## src/rtl/dmem_dump_uart_if.sv

```systemverilog
// Debug read port between the memory dump engine and dmem.
// The master drives the address; the slave returns combinational read data for it.
interface dmem_dump_uart_if #(
    parameter int ADDR_W = 4,
    parameter int DATA_W = 8
);
    logic [ADDR_W-1:0] addr_on_dmem;
    logic [DATA_W-1:0] data_on_dmem;

    modport master (output addr_on_dmem, input data_on_dmem);
    modport slave (input addr_on_dmem, output data_on_dmem);
endinterface

```

## src/rtl/dmem_dump_uart.sv

```systemverilog
// Streams an inclusive, wrapping address range of dmem out of a UART (8N1) line
// through the dmem debug read port, one snapshot byte per frame.
module dmem_dump_uart #(
    parameter int ADDR_W       = 4,
    parameter int DATA_W       = 8,
    parameter int CLKS_PER_BIT = 868
) (
    input  logic              clk,
    input  logic              reset,
    input  logic              start,
    input  logic              abort,
    input  logic [ADDR_W-1:0] first_addr,
    input  logic [ADDR_W-1:0] last_addr,
    dmem_dump_uart_if.master  dmem,
    output logic              tx,
    output logic              busy,
    output logic              done,
    output logic [2:0]        state_dbg
);
    localparam int BAUD_W = $clog2(CLKS_PER_BIT);
    localparam int BIT_W  = $clog2(DATA_W);
    localparam logic [BAUD_W-1:0] BAUD_LAST = BAUD_W'(CLKS_PER_BIT - 1);
    localparam logic [BIT_W-1:0]  BIT_LAST  = BIT_W'(DATA_W - 1);

    typedef enum logic [2:0] {IDLE, LOAD, START, DATA, STOP} state_t;

    state_t            state, state_n;
    logic [ADDR_W-1:0] cur, cur_n, last, last_n, addr_q, addr_n;
    logic [DATA_W-1:0] shift, shift_n;
    logic [BAUD_W-1:0] baud, baud_n;
    logic [BIT_W-1:0]  bit_cnt, bit_n;
    logic              tx_q, tx_n, done_q, done_n;
    logic              baud_end;

    assign baud_end          = (baud == BAUD_LAST);
    assign dmem.addr_on_dmem = addr_q;
    assign tx                = tx_q;
    assign done              = done_q;
    assign busy              = (state != IDLE);
    assign state_dbg         = state;

    always_ff @(posedge clk or negedge reset) begin
        if (!reset) begin
            state   <= IDLE;
            cur     <= '0;
            last    <= '0;
            addr_q  <= '0;
            shift   <= '0;
            baud    <= '0;
            bit_cnt <= '0;
            tx_q    <= 1'b1;
            done_q  <= 1'b0;
        end else begin
            state   <= state_n;
            cur     <= cur_n;
            last    <= last_n;
            addr_q  <= addr_n;
            shift   <= shift_n;
            baud    <= baud_n;
            bit_cnt <= bit_n;
            tx_q    <= tx_n;
            done_q  <= done_n;
        end
    end

    // Handshake: start is taken only in IDLE with done low; busy covers the whole
    // dump and done pulses once after the final stop bit. abort overrides everything.
    always_comb begin
        state_n = state;
        cur_n   = cur;
        last_n  = last;
        addr_n  = addr_q;
        shift_n = shift;
        baud_n  = baud;
        bit_n   = bit_cnt;
        tx_n    = tx_q;
        done_n  = 1'b0;
        if (abort) begin
            state_n = IDLE;
            tx_n    = 1'b1;
        end else begin
            case (state)
                IDLE: begin
                    if (start && !done_q) begin
                        cur_n   = first_addr;
                        last_n  = last_addr;
                        addr_n  = first_addr;
                        state_n = LOAD;
                    end
                end
                LOAD: begin
                    // Capture the byte once so core writes during the frame cannot tear it.
                    shift_n = dmem.data_on_dmem;
                    tx_n    = 1'b0;
                    baud_n  = '0;
                    state_n = START;
                end
                START: begin
                    if (baud_end) begin
                        baud_n  = '0;
                        bit_n   = '0;
                        tx_n    = shift[0];
                        state_n = DATA;
                    end else begin
                        baud_n = baud + 1'b1;
                    end
                end
                DATA: begin
                    if (baud_end) begin
                        baud_n = '0;
                        if (bit_cnt == BIT_LAST) begin
                            tx_n    = 1'b1;
                            state_n = STOP;
                        end else begin
                            shift_n = shift >> 1;
                            tx_n    = shift[1];
                            bit_n   = bit_cnt + 1'b1;
                        end
                    end else begin
                        baud_n = baud + 1'b1;
                    end
                end
                STOP: begin
                    if (baud_end) begin
                        baud_n = '0;
                        if (cur == last) begin
                            done_n  = 1'b1;
                            state_n = IDLE;
                        end else begin
                            cur_n   = cur + 1'b1;
                            addr_n  = cur + 1'b1;
                            state_n = LOAD;
                        end
                    end else begin
                        baud_n = baud + 1'b1;
                    end
                end
                default: state_n = IDLE;
            endcase
        end
    end
endmodule
```

## src/flat_wrapper.sv

```systemverilog
// flat-port wrapper written by rule: the top's interface ports become plain ports
module dmem_dump_uart_flat 
#(
    parameter int ADDR_W       = 4,
    parameter int DATA_W       = 8,
    parameter int CLKS_PER_BIT = 868
)
  (clk, reset, start, abort, first_addr, last_addr, tx, busy, done, state_dbg, dmem_addr_on_dmem, dmem_data_on_dmem);
  dmem_dump_uart_if #(.ADDR_W(ADDR_W), .DATA_W(DATA_W)) dmem_i ();
  input  logic clk;
  input  logic reset;
  input  logic start;
  input  logic abort;
  input  logic [ADDR_W-1:0] first_addr;
  input  logic [ADDR_W-1:0] last_addr;
  output logic tx;
  output logic busy;
  output logic done;
  output logic [2:0] state_dbg;
  output wire logic [$bits(dmem_i.addr_on_dmem)-1:0] dmem_addr_on_dmem;
  input wire logic [$bits(dmem_i.data_on_dmem)-1:0] dmem_data_on_dmem;
  assign dmem_addr_on_dmem = dmem_i.addr_on_dmem;
  assign dmem_i.data_on_dmem = dmem_data_on_dmem;
  dmem_dump_uart #(.ADDR_W(ADDR_W), .DATA_W(DATA_W), .CLKS_PER_BIT(CLKS_PER_BIT)) u_core (.clk(clk), .reset(reset), .start(start), .abort(abort), .first_addr(first_addr), .last_addr(last_addr), .dmem(dmem_i), .tx(tx), .busy(busy), .done(done), .state_dbg(state_dbg));
endmodule
```

## config.mk

```make
export PLATFORM = asap7
export DESIGN_NAME = dmem_dump_uart_flat
export DESIGN_NICKNAME = d
export VERILOG_FILES = /design/src/rtl/dmem_dump_uart_if.sv /design/src/rtl/dmem_dump_uart.sv /design/src/flat_wrapper.sv
export SDC_FILE = /design/constraint.sdc
export NUM_CORES = 1
export LEC_CHECK = 0
export BUFFER_PORTS_ARGS = -buffer_cell BUFx3_ASAP7_75t_R
export CORE_UTILIZATION = 60
export CORNER = TC
export DETAILED_ROUTE_END_ITERATION = 7
export GPL_ROUTABILITY_DRIVEN = 0
export PLACE_DENSITY_LB_ADDON = 0.05
export SETUP_SLACK_MARGIN = 15.0
export SLEW_MARGIN = 10
export SYNTH_ARGS = -nofsm -noshare
export SYNTH_HDL_FRONTEND = slang
export SYNTH_SLANG_ARGS = --single-unit
export TNS_END_PERCENT = 1
```

## constraint.sdc

```tcl
# times in ps, capacitances in fF
create_clock -name clk -period 750 [get_ports clk]
set_input_delay 225 -clock clk [delete_from_list [all_inputs] [get_ports clk]]
set_output_delay 225 -clock clk [all_outputs]
set_load 5 [all_outputs]
```

## asap7_excerpts/config.mk

```make
# Excerpt of asap7/config.mk
# The design's config.mk overrides what is set with ?=.
export DONT_USE_CELLS          = *x1p*_ASAP7* *xp*_ASAP7*
export DONT_USE_CELLS          += SDF* ICG*
export PLACE_DENSITY ?= 0.60
export MIN_ROUTING_LAYER       ?= M2
export MIN_CLK_ROUTING_LAYER   ?= M4
export MAX_ROUTING_LAYER       ?= M7
```

## asap7_excerpts/tech.lef

```lef
# Excerpt of asap7/lef/asap7_tech_1x_201209.lef
LAYER M1
  TYPE ROUTING ;
  DIRECTION VERTICAL ;
  PITCH 0.036 ;
  WIDTH 0.018 ;
END M1
LAYER M2
  TYPE ROUTING ;
  DIRECTION HORIZONTAL ;
  WIDTH 0.018 ;
  PITCH 0.045 0.036 ;
END M2
LAYER M3
  TYPE ROUTING ;
  DIRECTION VERTICAL ;
  PITCH 0.036 ;
  WIDTH 0.018 ;
END M3
LAYER M4
  TYPE ROUTING ;
  DIRECTION HORIZONTAL ;
  PITCH 0.048 ;
  WIDTH 0.024 ;
END M4
LAYER M5
  TYPE ROUTING ;
  DIRECTION VERTICAL ;
  PITCH 0.048 ;
  WIDTH 0.024 ;
END M5
LAYER M6
  TYPE ROUTING ;
  DIRECTION HORIZONTAL ;
  PITCH 0.064 ;
  WIDTH 0.032 ;
END M6
LAYER M7
  TYPE ROUTING ;
  DIRECTION VERTICAL ;
  PITCH 0.064 ;
  WIDTH 0.032 ;
  TYPE ROUTING ;
  DIRECTION VERTICAL ;
END M7
# Excerpt of asap7/lef/asap7sc7p5t_28_R_1x_220121a.lef
SITE asap7sc7p5t
  CLASS CORE ;
  SIZE 0.054 BY 0.270 ;
END asap7sc7p5t
```

## asap7_excerpts/setRC.tcl

```tcl
# Excerpt of asap7/setRC.tcl
# kohm/um and fF/um, for estimates until the routed wires are extracted.
set_layer_rc -layer M2 -resistance 4.62311E-02 -capacitance 1.84542E-01
set_layer_rc -layer M3 -resistance 3.63251E-02 -capacitance 1.53955E-01
set_layer_rc -layer M4 -resistance 2.03083E-02 -capacitance 1.89434E-01
set_layer_rc -layer M5 -resistance 1.93005E-02 -capacitance 1.71593E-01
set_layer_rc -layer M6 -resistance 1.18619E-02 -capacitance 1.76146E-01
set_layer_rc -layer M7 -resistance 1.25311E-02 -capacitance 1.47030E-01
set_wire_rc -signal -resistance 3.23151E-02 -capacitance 1.73323E-01
set_wire_rc -clock -resistance 5.13971E-02 -capacitance 1.44549E-01
```

## asap7_excerpts/cells.lib

```liberty
/* Excerpt of the cell library that the flow read, with its values unchanged. It holds, for a
   selection of cell families, the type with the most instances after synthesis of the first run.
   Some cells of the worst setup path after layout of the first run are included. Some of that
   path's arcs have their delay table, with only the index points near the path's slews and loads.
   The other tables are samples, cut to their first index points. All files have the units and
   conditions of the first. Everything else is left out. */
/* asap7/lib/NLDM/asap7sc7p5t_INVBUF_RVT_TT_nldm_220122.lib.gz */
library (asap7sc7p5t_INVBUF_RVT_TT_nldm_211120) {
  delay_model : table_lookup;
  capacitive_load_unit (1,ff);
  leakage_power_unit : "1pW";
  time_unit : "1ps";
  voltage_unit : "1V";
  nom_temperature : 25;
  nom_voltage : 0.7;
  operating_conditions (PVT_0P7V_25C) {
    process : 1;
    temperature : 25;
    voltage : 0.7;
  }
  lu_table_template (delay_template_7x7_x1) {
    variable_1 : input_net_transition;
    variable_2 : total_output_net_capacitance;
  }
  cell (BUFx3_ASAP7_75t_R) {
    area : 0.08748;
    pin (Y) {
      direction : output;
      function : "A";
      timing () {
        related_pin : "A";
        timing_sense : positive_unate;
        timing_type : combinational;
        cell_fall (delay_template_7x7_x1) {
          index_1 ("10, 20");
          index_2 ("1.44, 2.88, 5.76, 11.52");
          values ( \
            "18.3329, 20.5664, 24.3236, 30.9962", \
            "22.0225, 24.2364, 27.9728, 34.4761" \
          );
        }
      }
    }
    pin (A) {
      direction : input;
      capacitance : 0.62959;
      rise_capacitance : 0.62959;
      fall_capacitance : 0.629566;
    }
  }
  cell (INVx1_ASAP7_75t_R) {
    area : 0.04374;
    leakage_power () {
      value : 51.1588;
    }
    pin (Y) {
      direction : output;
      function : "!A";
      timing () {
        related_pin : "A";
        timing_sense : negative_unate;
        timing_type : combinational;
        cell_fall (delay_template_7x7_x1) {
          index_1 ("10, 20, 40");
          index_2 ("0.72, 1.44");
          values ( \
            "7.71302, 10.1596", \
            "10.1061, 13.3743", \
            "13.269, 17.8226" \
          );
        }
      }
    }
    pin (A) {
      direction : input;
      capacitance : 0.619928;
      rise_capacitance : 0.619928;
      fall_capacitance : 0.619647;
    }
  }
}
/* asap7/lib/NLDM/asap7sc7p5t_SEQ_RVT_TT_nldm_220123.lib */
library (asap7sc7p5t_SEQ_RVT_TT_nldm_220123) {
  lu_table_template (delay_template_7x7) {
    variable_1 : input_net_transition;
    variable_2 : total_output_net_capacitance;
  }
  power_lut_template (passive_power_template_7x1) {
    variable_1 : input_transition_time;
  }
  cell (DFFASRHQNx1_ASAP7_75t_R) {
    area : 0.37908;
    leakage_power () {
      value : 288.555;
    }
    pin (QN) {
      direction : output;
      function : "IQN";
      timing () {
        related_pin : "CLK";
        timing_sense : non_unate;
        timing_type : rising_edge;
        cell_rise (delay_template_7x7) {
          index_1 ("10, 20, 40");
          index_2 ("5.76, 11.52");
          values ( \
            "80.8384, 105.117", \
            "84.197, 108.496", \
            "89.7751, 114.05" \
          );
        }
      }
    }
    pin (CLK) {
      direction : input;
      capacitance : 0.462899;
      rise_capacitance : 0.462899;
      fall_capacitance : 0.461096;
      internal_power () {
        when : "(!D * !RESETN * !SETN * !QN)";
        rise_power (passive_power_template_7x1) {
          index_1 ("5, 10, 20");
          values ( \
            "0.267014, 0.264108, 0.259228" \
          );
        }
      }
    }
    pin (D) {
      direction : input;
      capacitance : 0.561679;
      rise_capacitance : 0.561679;
      fall_capacitance : 0.558755;
    }
    pin (RESETN) {
      direction : input;
      capacitance : 0.73979;
      rise_capacitance : 0.73979;
      fall_capacitance : 0.737324;
    }
    pin (SETN) {
      direction : input;
      capacitance : 1.07945;
      rise_capacitance : 1.07724;
      fall_capacitance : 1.07945;
    }
    ff (IQN,IQNN) {
      clear : "!SETN";
      clocked_on : "CLK";
      next_state : "!D";
      preset : "!RESETN";
    }
  }
}
/* asap7/lib/NLDM/asap7sc7p5t_SIMPLE_RVT_TT_nldm_211120.lib.gz */
library (asap7sc7p5t_SIMPLE_RVT_TT_nldm_211120) {
  lu_table_template (delay_template_7x7_x1) {
    variable_1 : input_net_transition;
    variable_2 : total_output_net_capacitance;
  }
  power_lut_template (power_template_7x7_x1) {
    variable_1 : input_transition_time;
    variable_2 : total_output_net_capacitance;
  }
  cell (AND2x2_ASAP7_75t_R) {
    area : 0.08748;
    leakage_power () {
      value : 149.786;
    }
    pin (Y) {
      direction : output;
      function : "(A * B)";
    }
    pin (A) {
      direction : input;
      capacitance : 0.483326;
      rise_capacitance : 0.483326;
      fall_capacitance : 0.470103;
    }
    pin (B) {
      direction : input;
      capacitance : 0.526322;
      rise_capacitance : 0.526025;
      fall_capacitance : 0.526322;
    }
  }
  cell (AND3x2_ASAP7_75t_R) {
    area : 0.10206;
    pin (Y) {
      direction : output;
      function : "(A * B * C)";
      timing () {
        related_pin : "A";
        timing_sense : positive_unate;
        timing_type : combinational;
        cell_rise (delay_template_7x7_x1) {
          index_1 ("80, 160");
          index_2 ("2.88, 5.76");
          values ( \
            "49.5315, 56.6829", \
            "61.4955, 68.6045" \
          );
        }
      }
    }
    pin (A) {
      direction : input;
      capacitance : 0.590458;
      rise_capacitance : 0.589166;
      fall_capacitance : 0.590458;
    }
    pin (B) {
      direction : input;
      capacitance : 0.550805;
      rise_capacitance : 0.550805;
      fall_capacitance : 0.539369;
    }
    pin (C) {
      direction : input;
      capacitance : 0.584114;
      rise_capacitance : 0.584114;
      fall_capacitance : 0.571866;
    }
  }
  cell (NAND2x1_ASAP7_75t_R) {
    area : 0.08748;
    leakage_power () {
      value : 91.2355;
    }
    pin (Y) {
      direction : output;
      function : "(!A) + (!B)";
    }
    pin (A) {
      direction : input;
      capacitance : 0.990183;
      rise_capacitance : 0.990183;
      fall_capacitance : 0.953971;
    }
    pin (B) {
      direction : input;
      capacitance : 0.990331;
      rise_capacitance : 0.988843;
      fall_capacitance : 0.990331;
    }
  }
  cell (NOR2x1_ASAP7_75t_R) {
    area : 0.08748;
    leakage_power () {
      value : 82.0628;
    }
    pin (Y) {
      direction : output;
      function : "(!A * !B)";
      internal_power () {
        related_pin : "B";
        rise_power (power_template_7x7_x1) {
          index_1 ("5, 10");
          index_2 ("0.72, 1.44, 2.88");
          values ( \
            "0.228081, 0.232551, 0.235763", \
            "0.22085, 0.227728, 0.229636" \
          );
        }
      }
    }
    pin (A) {
      direction : input;
      capacitance : 1.00136;
      rise_capacitance : 0.963743;
      fall_capacitance : 1.00136;
    }
    pin (B) {
      direction : input;
      capacitance : 1.01718;
      rise_capacitance : 1.01718;
      fall_capacitance : 1.01471;
    }
  }
}
```

# After elaboration in Yosys (flattened, before gate mapping)
# Cells that the tools add are included.
# Widths: inputs -> output; s select.
[classes]
bitwise_logic = 1
muxes = 30
n_eq_ne = 18
n_reduce_logical = 17
addsub = 3
[op_table]
columns = ["operator", "count"]
rows = [
  ["$mux 3", 9],
  ["$pmux 10 s2", 1],
  ["$mux 8", 2],
  ["$pmux 8 s2", 1],
  ["$ne 3x2->1 const B", 5],
  ["$pmux 3 s5", 1],
  ["$reduce_and 5->1", 3],
  ["$mux 4", 3],
  ["$add 10x1->10 const B", 1],
  ["$eq 10x10->1 const B", 1],
  ["$mux 10", 1],
  ["$mux 1", 9],
  ["$ne 2x1->1 const B", 4],
  ["$pmux 4 s2", 1],
  ["$reduce_bool 2->1", 4],
  ["$eq 3x2->1 const B", 2],
  ["$eq 3x3->1 const B", 2],
  ["$pmux 3 s2", 1],
  ["$reduce_and 3->1", 2],
  ["$add 4x1->4 const B", 1],
  ["$eq 4x4->1", 1],
  ["$ne 2x2->1 const B", 2],
  ["$reduce_and 4->1", 1],
  ["$reduce_bool 4->1", 1],
  ["10 further kinds", 10],
]
[word_totals]
input_bits = 20
elab_cells = 77
out_inout_bits = 10
reg_bits = 34

# Depth between registers and ports, before layout
# Gate-level depths: netlist of the first run.
[logic_depth]
word_depth = 5
ltp_mapped = 8
depth_no_buf = 5

# Worst setup path before layout of the first run
# OpenSTA, ideal clock, no wires.
[synth_path]
path_type = "input to register"
startpoint = "in abort"
endpoint = "reg u_core.baud[9]"
stages = 4
required_time_ps = 730.1
n_path_buf = 0
slack_ps = 347.6
setup_time_ps = 19.9
t_arrival_ps = 382.4
path_cell_list = "OR5x2 > OR4x1 > OAI21x1 > AND3x2"
[synth_via]
elab_chain_cells = 2
[synth_lines]
columns = ["item", "line_no", "text"]
rows = [
  ["start: declaration", "flat_wrapper.sv:13", "input logic abort;"],
  ["$not 1->1 (no line)", "n/a", ""],
  ["$reduce_and 2->1 (no line)", "n/a", ""],
  ["end signal: assignment", "dmem_dump_uart.sv:59", "baud <= baud_n;"],
  ["end: declaration", "dmem_dump_uart.sv:30", "logic [BAUD_W-1:0] baud, baud_n;"],
]
# Every way passes these cells.
# A chain may end at the register's enable or synchronous reset.

# Worst setup path in the final report of the first run
[layout_path]
startpoint = "reg u_core.state[2] (netlist: u_core.state_dbg[2])"
endpoint = "out busy"
[layout_via]
elab_chain_cells = 1
[layout_lines]
columns = ["item", "line_no", "text"]
rows = [
  ["start: declaration", "dmem_dump_uart.sv:27", "state_t state, state_n;"],
  ["start signal: assignment", "dmem_dump_uart.sv:54", "state <= state_n;"],
  ["$reduce_bool 3->1", "dmem_dump_uart.sv:39", "assign busy = (state != IDLE);"],
  ["end: declaration", "flat_wrapper.sv:17", "output logic busy;"],
]
# Every way passes these cells.

# The excerpt's cells in the synthesized netlist of the first run
[synth_cell_usage]
columns = ["lib_cell", "count", "area_um2"]
rows = [
  ["DFFASRHQNx1", 34, 12.889],
  ["INVx1", 20, 0.875],
  ["NOR2x1", 16, 1.400],
  ["AND2x2", 13, 1.137],
  ["NAND2x1", 13, 1.137],
  ["AND3x2", 3, 0.306],
  ["other types (27)", 122, 12.962],
  ["total", 221, 30.705],
]

# Slew, load and delay along the final worst setup path of the first run
# Extracted parasitics: loads include the wires, and delays are computed at the effective capacitance, not at the whole load.
[layout_path_start]
path_type = "register to output"
launch_clock_arrival_ps = 50.3
[layout_path_arcs]
columns = ["lib_cell", "arc", "edge_in_out", "input_wire_delay_ps", "input_transition_ps", "output_load_fF", "arc_delay_ps", "t_out_ps"]
rows = [
  ["DFFASRHQNx1", "CLK to QN", "rise to rise", 0.0, 29.2, 9.85, 103.1, 153.4],
  ["AND3x2", "A to Y", "rise to rise", 1.5, 102.0, 3.30, 53.8, 208.7],
  ["INVx1", "A to Y", "rise to fall", 0.2, 24.7, 0.84, 11.4, 220.4],
  ["BUFx3", "A to Y", "fall to fall", 0.1, 12.0, 5.19, 24.1, 244.5],
]
[layout_path_end]
t_arrival_ps = 245.0
required_time_ps = 525.0
slack_ps = 280.0

==> reports/metrics.cfg, run 1 <==
[status]
status=completed

[floorplan]
die_area_um2=83.8
top_level_ports=30
initial_core_util_pct=61.8
core_um2=49.7
core.rowCount=26
die_w_um=9.15
die_h_um=9.15

[finish]
area_growth_pct=17.0
design_area_um2=35.9
fin_nets=301
fillers=287
drive_gt1_share_pct=31.8
num_antenna_cells=0

[logic_synthesis]
synth_top_area_cell=DFFASRHQNx1
syn_avg_cell_area_um2=0.139
yosysUniqueCellTypes=33
yosysWarnings=1
synth_top_area_share_pct=42.0
synthSimpleGateAreaFrac_pct=28.1
synth-seq-cells=34
synthAdderAreaFrac_pct=0
synth_comb_area_leader=simple AND/OR/NAND/NOR gates
synthXorXnorAreaFrac_pct=2.66
ys_seq_area_share_pct=42.0
synth_compound_area_share_pct=21.3
postSynthCellCount=221
syn_area_um2=30.7
synth.area.top_cells=DFFASRHQNx1, NOR2x1, OA211x2, AOI21x1, AND2x2

[critical_path]
r2r_setup_slack_ps=403
crit_buf_inv=2
critPathMaxStageDelay_ps=103
critPathTopFamily=flip-flops
worstPathCellList=AND3x2 -> INVx1 -> BUFx3
arrival_ps=245
setup.worst_path.start_class=register
cp_max_fo=12
cp.required_ps=525
slowest_stage=DFFASRHQNx1
r2r-end=u_core.state_dbg[0]
worstSetupPathType=reg2out
r2r.worst_path.cells=5
setup.worst_path.end_class=output pin
r2r-start=u_core.state_dbg[0]

[worst_hold_path]
hold_depth=1
hold_path_end=u_core.shift[6]
holdCritStartpoint=u_core.shift[6]
hold_class=reg2reg

[grt]
grt_pass1_wl_um=971
grtUsagem4_pct=2.59
track_usage_pct=8.73
m3_usage_pct=17.3
top_usage_layer=M2
grt_pass1_vias=2165
m2_usage_pct=19.8
overflow=0
grt_max_degree=35

[cts]
holdBufCountCts=0
cts.sinks=34
cts_root_buf=BUFx2
cts_resized=0
cts_made_buffers=5
htreeDepth=2
clk_path_buf_depth=2
clock_latency_ps=51
tritoncts=done
cts.reportedPaths.clkPinSlew_ps=29
post-cts-setup-buffers=0

[power]
p_per_area_nw_per_um2=6990
leakagePower_nw=24.5
ir_worst_vdd_mv=1.44

[timing]
hold_violations=0
period_needed_ps=470
fin_crit_sh_pct=62.7
rsz0062_at_grt=no
setup_viol=0
max_freq_mhz=2130
finalSetupTns_ps=0
slew-limit-headroom_pct=51.7
slew_violations=0
fin_skew_ps=4.21
worst_slew_pin_slew_ps=155

[route]
drcViolationCount=0
drt-initial-drc-count=44
wl_per_cell_um=1.68
ant_nets=0
dr_total_vias=2241
drt-total-wl_um=559
drt-pass1-iter-count=3
via_per_inst=6.75

[placement]
placed_cell_area_um2=35.4
portBuffers=29
dp_hpwl_um=420

[flow_run]
drv_cap=0

area by class of cell:
cell class / instances / area, um2 / area share (%)
Clock buffer: 6 / 0.539 / 1.50
Inverter: 22 / 0.991 / 2.76
Multi-Input combinational cell: 155 / 16.0 / 44.5
Sequential cell: 34 / 12.9 / 35.9
Tap cell: 52 / 1.52 / 4.22
Tie cell: 34 / 1.49 / 4.14
Timing Repair Buffer: 29 / 2.54 / 7.06
worst register-to-register path, stage by stage, from the launching register on:
cell	delay [ps]
DFFASRHQNx1	98
INVx2	39
AND3x1	94
AOI21x1	36
OA211x2	49
AOI211x1	15
synth_stat cells:
cell type    instances
AND2x2              13
AND4x2               1
AND4x1               6
OR5x2                1
OA22x2               1
NOR2x1              16
AND5x1               1
OAI22x1              3
AOI21x1             11
BUFx2                7
AOI211x1             3
AO32x1               1
OR4x1                6
AND3x2               3
AND3x1              13
TIEHIx1              1
OR5x1                3
AO221x1              1
OR3x1                8
OAI21x1              6
NAND2x2              1
INVx2                2
NAND2x1             13
OA211x2             12
XNOR2x1              1
DFFASRHQNx1         34
OR4x2                1
OA21x2               8
XNOR2x2              4
OR2x2                7
BUFx6f               2
AO21x1              11
INVx1               20
how the worst max path moves through the flow:
stage	from	to	slack, ps	depth (start not counted)
floorplan	abort	u_core.baud[9]	348	4
global placement	abort	u_core.baud[9]	310	5
detailed placement	abort	u_core.baud[9]	307	5
CTS	u_core.state_dbg[2]	busy	279	3
global route	u_core.state_dbg[2]	busy	270	3
finish	u_core.state_dbg[2]	busy	280	3
flip-flops by register name, summed over array words and instances, names as in the netlist:
register                  flops
u_core.baud                  10
u_core.bit_cnt                3
u_core.dmem.addr_on_dmem      4
u_core.done                   1
u_core.last                   4
u_core.shift                  8
u_core.state_dbg              3
u_core.tx                     1
stage by stage:
stage / util [%] / hold slack (ps) / power [W] / instances / setup slack [ps]
2_1_floorplan: - / 55.3 / 0.000205 / 254 / 348
3_3_place_gp: 71.3 / 57.5 / 0.000223 / 326 / 310
3_5_place_dp: 71.3 / 57.9 / 0.000224 / 326 / 307
4_1_cts: 72.4 / 56.4 / 0.000251 / 332 / 279
5_1_grt: 72.4 / 58.3 / 0.000260 / 332 / 270
6_report: 72.4 / 56.2 / 0.000251 / 332 / 280
layer usage:
layer,vias up,wire length (um)
M4,22,56
M5,0,19
M6,0,0
M2,1217,199
M7,-,0
M3,142,284
M1,860,-
placed cells by master (no fill, tap or decap), types with 12 or more instances in the layout:
cell,netlist,layout
AND2x2,13,13
AND3x1,13,13
BUFx3,0,29
DFFASRHQNx1,34,34
INVx1,20,20
NAND2x1,13,13
NOR2x1,16,16
OA211x2,12,12
TIEHIx1,1,34
where the power goes:
group	total (W)	leakage [nW]	switching [W]	internal, W
Sequential	0.000101	5.75	0.0000255	0.0000759
Clock	0.0000277	0.580	0.0000164	0.0000113
Combinational	0.000122	18.2	0.0000636	0.0000584
cell families after synthesis:
kind of cell | after synthesis
flops | 34
compound gates | 57
other cells | 1
simple gates | 93
buf+inv | 31
xor+xnor | 5
Note: power is estimated with default switching activity, not from simulation.
==> run 2: changes to the inputs <==
Settings changed: ABC_AREA set to 1, CORE_UTILIZATION 60 to 53.
Clock period 750 ps to 410 ps, I/O delays scaled along.
==> run 2 against run 1 <==
Effect of this change:
- register-to-register slack got worse by 290 ps
- non-clock buffer count rose by 1
- total power rose by 130%
- die area rose by 18%
- design area rose by 9.5%
- critical path depth fell by 1
- worst setup slack got worse by 220 ps
- sequential power rose by 84%
- global-route usage fell by 1.4 points
- flip-flop and latch count did not move
- via count fell by 1.5%
==> reports/metrics.cfg, run 2 <==
[cts]
cts_made_buffers=5  ; unchanged
post-cts-setup-buffers=0  ; unchanged
htreeDepth=2  ; unchanged
cts_resized=0  ; unchanged
cts.reportedPaths.clkPinSlew_ps=32  ; +2 ps
clock_latency_ps=51  ; about the same
cts_root_buf=BUFx2
cts.sinks=34  ; unchanged
clk_path_buf_depth=2  ; unchanged
holdBufCountCts=0  ; unchanged
tritoncts=done

[finish]
largest_reg_flops=10  ; unchanged
largest_register=u_core.baud
num_antenna_cells=0  ; unchanged
drive_gt1_share_pct=25.3  ; -6.5 points
multiInputGateArea_um2=18.6  ; +17%
top_regs=u_core.baud x10, u_core.shift x8
fillers=366  ; +28%
fin_nets=327  ; +8.6%
regArea_um2=12.9  ; unchanged
area_growth_pct=17.9
mostFrequentLayoutCells=DFFASRHQNx1, TIEHIx1, NOR2x1

[worst_hold_path]
hold_class=reg2reg

[critical_path]
cp_max_fo=6  ; -6
slowest_stage=DFFASRHQNx1
cp.required_ps=287  ; -238 ps
critPathTopFamily=flip-flops
setup.worst_path.start_class=register
worstPathCellList=NAND3x1 -> BUFx3
arrival_ps=224  ; -21 ps
worstSetupPathType=reg2out
crit_buf_inv=1  ; -1
setup.worst_path.end_class=output pin
critPathMaxStageDelay_ps=91  ; -12 ps

[timing]
setup_viol=0  ; unchanged
fin_crit_sh_pct=84.7
worst_slew_pin_slew_ps=116  ; -39.1 ps
fin_skew_ps=4.99  ; +0.779 ps
slew-limit-headroom_pct=63.9  ; +12 points
slew_violations=0  ; unchanged
max_freq_mhz=2880
hold_violations=0  ; unchanged
rsz0062_at_grt=no
finalSetupTns_ps=0  ; unchanged
period_needed_ps=347

[status]
status=completed

[power]
combPwrFrac_pct=56.0  ; +7.4 points
switchingPower_w=0.000257  ; +140%
leakagePower_nw=26.3  ; +7.2%
p_per_area_nw_per_um2=14500  ; +110%
pwr-share-clk_pct=11.3  ; +0.3 points
seq_power_share_pct=32.6  ; -7.8 points
switching_share_pct=45.0  ; +3.0 points
internal_power_w=0.000314  ; +120%
total_power_w=0.000571  ; +130%
ir_worst_vdd_mv=2.95  ; +100%

[grt]
grt_max_degree=35  ; unchanged
overflow=0  ; unchanged
track_usage_pct=7.32  ; -1.4 points
grt_pass1_wl_um=947  ; -2.5%
grt_pass1_vias=2164  ; -0.046%

[route]
via_per_inst=6.03  ; -11%
drt-total-wl_um=547  ; -2.1%
drcViolationCount=0  ; unchanged
dr_total_vias=2207  ; -1.5%
wl_per_cell_um=1.49  ; -11%
drt-pass1-iter-count=3  ; unchanged
drt-initial-drc-count=17  ; -61%
ant_nets=0  ; unchanged

[floorplan]
initial_core_util_pct=54.1  ; -7.7 points
core.rowCount=29  ; +12%
die_area_um2=98.7  ; +18%
top_level_ports=30  ; unchanged
die_w_um=9.94  ; +8.6%
core_um2=61.7  ; +24%
die_h_um=9.94  ; +8.6%

[logic_synthesis]
synth_top_area_share_pct=38.6  ; -3.4 points
synth.area.top_cells=DFFASRHQNx1, OAI21x1, NOR2x1, AO21x1, NAND2x1
ys_seq_area_share_pct=38.6  ; -3.4 points
synthSimpleGateAreaFrac_pct=27.3  ; -0.82 points
synth_comb_area_leader=simple AND/OR/NAND/NOR gates
yosysWarnings=1  ; unchanged
postSynthCellCount=243  ; +10%
syn_avg_cell_area_um2=0.137  ; -1.1%
synth_common_cells=DFFASRHQNx1, NOR2x1, OAI21x1, AO21x1, NAND2x1
synth-seq-cells=34  ; unchanged
async_reset_ff_share_pct=100  ; unchanged
yosysMostFrequentCell=DFFASRHQNx1
synthXorXnorAreaFrac_pct=3.36  ; +0.70 points
synthAdderAreaFrac_pct=0  ; unchanged
synth_compound_area_share_pct=25.1  ; +3.8 points
synthFlopType=DFFASRHQNx1
syn_area_um2=33.4  ; +8.7%
synth_top_area_cell=DFFASRHQNx1
yosysUniqueCellTypes=29  ; -12%

[placement]
dp_hpwl_um=434  ; +3.5%
portBuffers=29  ; unchanged

[flow_run]
drv_cap=0  ; unchanged

==> run 2: worst paths after layout <==
kind,startpoint,to,slack [ps],cells after the start
worst min register to register,u_core.baud[3],u_core.baud[3],66,1
max in group asynchronous,reset,u_core.tx,280,1
min in group asynchronous,reset,u_core.bit_cnt[0],78,1
worst max-delay path,u_core.state_dbg[1],busy,63,2
worst min-delay path,u_core.baud[3],u_core.baud[3],66,1
worst max register to register,u_core.state_dbg[1],u_core.dmem.addr_on_dmem[3],114,8
==> run 2: cell families (layout without fill, tap and decap cells) <==
group,Yosys count,in the layout
simple gates,93,93
compound gates,78,78
flops,34,34
buf+inv,30,62
xor+xnor,7,7
other cells,1,34
==> run 2: area by class of cell <==
class,instances,area share [%]
Sequential cell,34,32.8
Timing Repair Buffer,30,6.67
Inverter,24,3.11
Clock buffer,8,2.07
Tie cell,34,3.78
Multi-Input combinational cell,178,47.3
Tap cell,58,4.30
==> run 2: metrics by stage <==
stage / instances / hold WS [ps] / instance area, um2 / setup slack (ps) / utilization, %
after floorplan: 276 / 63.3 / 34.8 / 116 / -
after global placement: 358 / 66.6 / 38.5 / 107 / 62.4
after detailed placement: 358 / 68.1 / 38.5 / 104 / 62.4
after CTS: 366 / 66.7 / 39.4 / 61.3 / 63.7
after global routing: 366 / 67.9 / 39.4 / 54.7 / 63.7
final: 366 / 65.7 / 39.4 / 62.6 / 63.7
==> run 2: per-layer routing <==
metal  up-vias  GRT usage, %  wire length (um)
M7           -             0                 0
M6           0             0                 0
M5           0          2.29                23
M4          26          1.82                32
M3          73          14.5               267
M2        1213          17.1               224
M1         895             -                 -
==> run 2: power by group through the flow <==
stage	clock network, W	registers [W]	logic, W
detailed placement	0	0.000190	0.000321
floorplan	0	0.000182	0.000284
global route	0.0000687	0.000190	0.000335
CTS	0.0000662	0.000187	0.000322
global placement	0	0.000190	0.000319
finish	0.0000647	0.000186	0.000320
==> run 3: changes to the inputs <==
Settings changed: ABC_AREA 1 to 0, CORE_UTILIZATION 53 to 58.
Clock period 410 ps to 360 ps, I/O delays scaled along.
==> run 3 against run 2 <==
Effect of this change:
- count of clock-buffer cells in the layout shrank 2
- core utilization grew 8.0 points
- hold slack lost 10 ps
- combinational power shrank 17%
- register-to-register slack lost 56 ps
- worst setup slack lost 21 ps
- sequential share of layout area grew 2.6 points
- critical path type unchanged
- critical endpoint is now state_dbg[0]
- largest cell class unchanged
==> reports/metrics.cfg, run 3 (same netlist as run 1, synthesis figures left out) <==
[route]
drt-pass1-iter-count=3  ; unchanged
dr_total_vias=2277  ; +3.2%
drt-initial-drc-count=66  ; +49
via_per_inst=6.74  ; +12%
drt-total-wl_um=559  ; +2.2%
wl_per_cell_um=1.65  ; +11%
dr_wl_m3_um=268  ; +0.37%
drcViolationCount=0  ; unchanged
wl_m4_um=56  ; +75%
m2Wirelength_um=217  ; -3.1%
ant_nets=0  ; unchanged

[grt]
overflow=0  ; unchanged
grt_pass1_wl_um=915  ; -3.4%
grt_max_degree=35  ; unchanged
track_usage_pct=8.14  ; +0.82 points
grt_pass1_vias=2072  ; -4.3%

[critical_path]
worstSetupPathType=reg2out
cp_max_fo=8  ; +2
setup.worst_path.end_class=output pin
cp.required_ps=252  ; -35 ps
setup.worst_path.start_class=register
arrival_ps=210  ; -14 ps

[timing]
worst_slew_pin_slew_ps=102  ; -14.1 ps
fin_crit_sh_pct=88.4
hold_violations=0  ; unchanged
setup_viol=0  ; unchanged
max_freq_mhz=3140
period_needed_ps=318
rsz0062_at_grt=no
slew_violations=0  ; unchanged
slew-limit-headroom_pct=68.3  ; +4.4 points
fin_skew_ps=5.02  ; +0.0299 ps
finalSetupTns_ps=0  ; unchanged
fin_ws_ps=41.6  ; -21.1 ps

[placement]
dp_hpwl_um=416  ; -4.3%
portBuffers=29  ; unchanged
pre_cts_slack_ps=42.9  ; -60.7 ps

[floorplan]
initial_core_util_pct=60.4  ; +6.4 points
die_area_um2=86.0  ; -13%
core.rowCount=26  ; -10%
die_w_um=9.28  ; -6.7%
core_um2=50.8  ; -18%
die_h_um=9.28  ; -6.7%
top_level_ports=30  ; unchanged

[cts]
holdBufCountCts=0  ; unchanged
cts_root_buf=BUFx2
cts_made_buffers=5  ; unchanged
cts_resized=0  ; unchanged
clock_latency_ps=51  ; about the same
cts.reportedPaths.clkPinSlew_ps=31  ; about the same
tritoncts=done
clk_path_buf_depth=2  ; unchanged
post-cts-setup-buffers=0  ; unchanged
cts.sinks=34  ; unchanged
htreeDepth=2  ; unchanged

[worst_hold_path]
hold_class=reg2reg

[finish]
num_antenna_cells=0  ; unchanged
area_growth_pct=18.8
drive_gt1_share_pct=33.2  ; +7.9 points
mostFrequentLayoutCells=BUFx3, DFFASRHQNx1, TIEHIx1
layout_commonest_cell=BUFx3
top_regs=u_core.baud x10, u_core.shift x8
largest_reg_flops=10  ; unchanged
fin_nets=307  ; -6.1%
largest_register=u_core.baud

[status]
status=completed

[power]
p_per_area_nw_per_um2=14500  ; about the same
total_power_w=0.000529  ; -7.3%
leakagePower_nw=25.4  ; -3.5%
ir_worst_vdd_mv=3.05  ; +3.5%

[flow_run]
drv_cap=0  ; unchanged

[run 3: routing by layer]
metal  track usage (%)  part of all wire [%]  up-vias
M1                   -                     -      872
M2                19.4                    39     1235
M3                15.2                    48      147
M4                3.07                    10       23
M5                2.37                   2.9        0
M6                   0                     0        0
M7                   0                     0        -
[run 3: final timing paths]
check	cells past startpoint	slack, ps	end	startpoint
hold reg to reg	1	55	u_core.shift[6]	u_core.shift[6]
min in group asynchronous	1	67	u_core.baud[5]	reset
max in group asynchronous	1	241	u_core.tx	reset
setup reg to reg	5	58	u_core.baud[9]	u_core.baud[0]
hold / removal	1	55	u_core.shift[6]	u_core.shift[6]
setup / recovery	3	42	state_dbg[0]	u_core.state_dbg[0]
[run 3: final cells by class]
type | count | area [um2]
Tap cell | 52 | 1.52
Sequential cell | 34 | 12.9
Clock buffer | 6 | 0.539
Tie cell | 34 | 1.49
Fill cell | 288 | 14.3
Multi-Input combinational cell | 155 | 16.0
Inverter | 22 | 0.991
Timing Repair Buffer | 35 | 3.06
[run 3: report_power, final]
part | switching [W] | internal, W
combinational | 0.000140 | 0.000127
sequential | 0.0000470 | 0.000158
clock | 0.0000339 | 0.0000235
[run 3: through the flow]
stage / instances / cell area, um2 / hold WS [ps] / utilization [%]
detailed placement: 332 / 35.9 / 57.3 / 70.7
floorplan: 254 / 32.1 / 55.3 / -
finish: 338 / 36.5 / 55.4 / 71.8
CTS: 338 / 36.5 / 55.7 / 71.8
global placement: 332 / 35.9 / 57.0 / 70.7
global route: 338 / 36.5 / 57.5 / 71.8
[run 3: worst max-delay path: stages (launching register included)]
cell and delay [ps]:
DFFASRHQNx1 76, BUFx3 34, INVx2 21, BUFx3 29
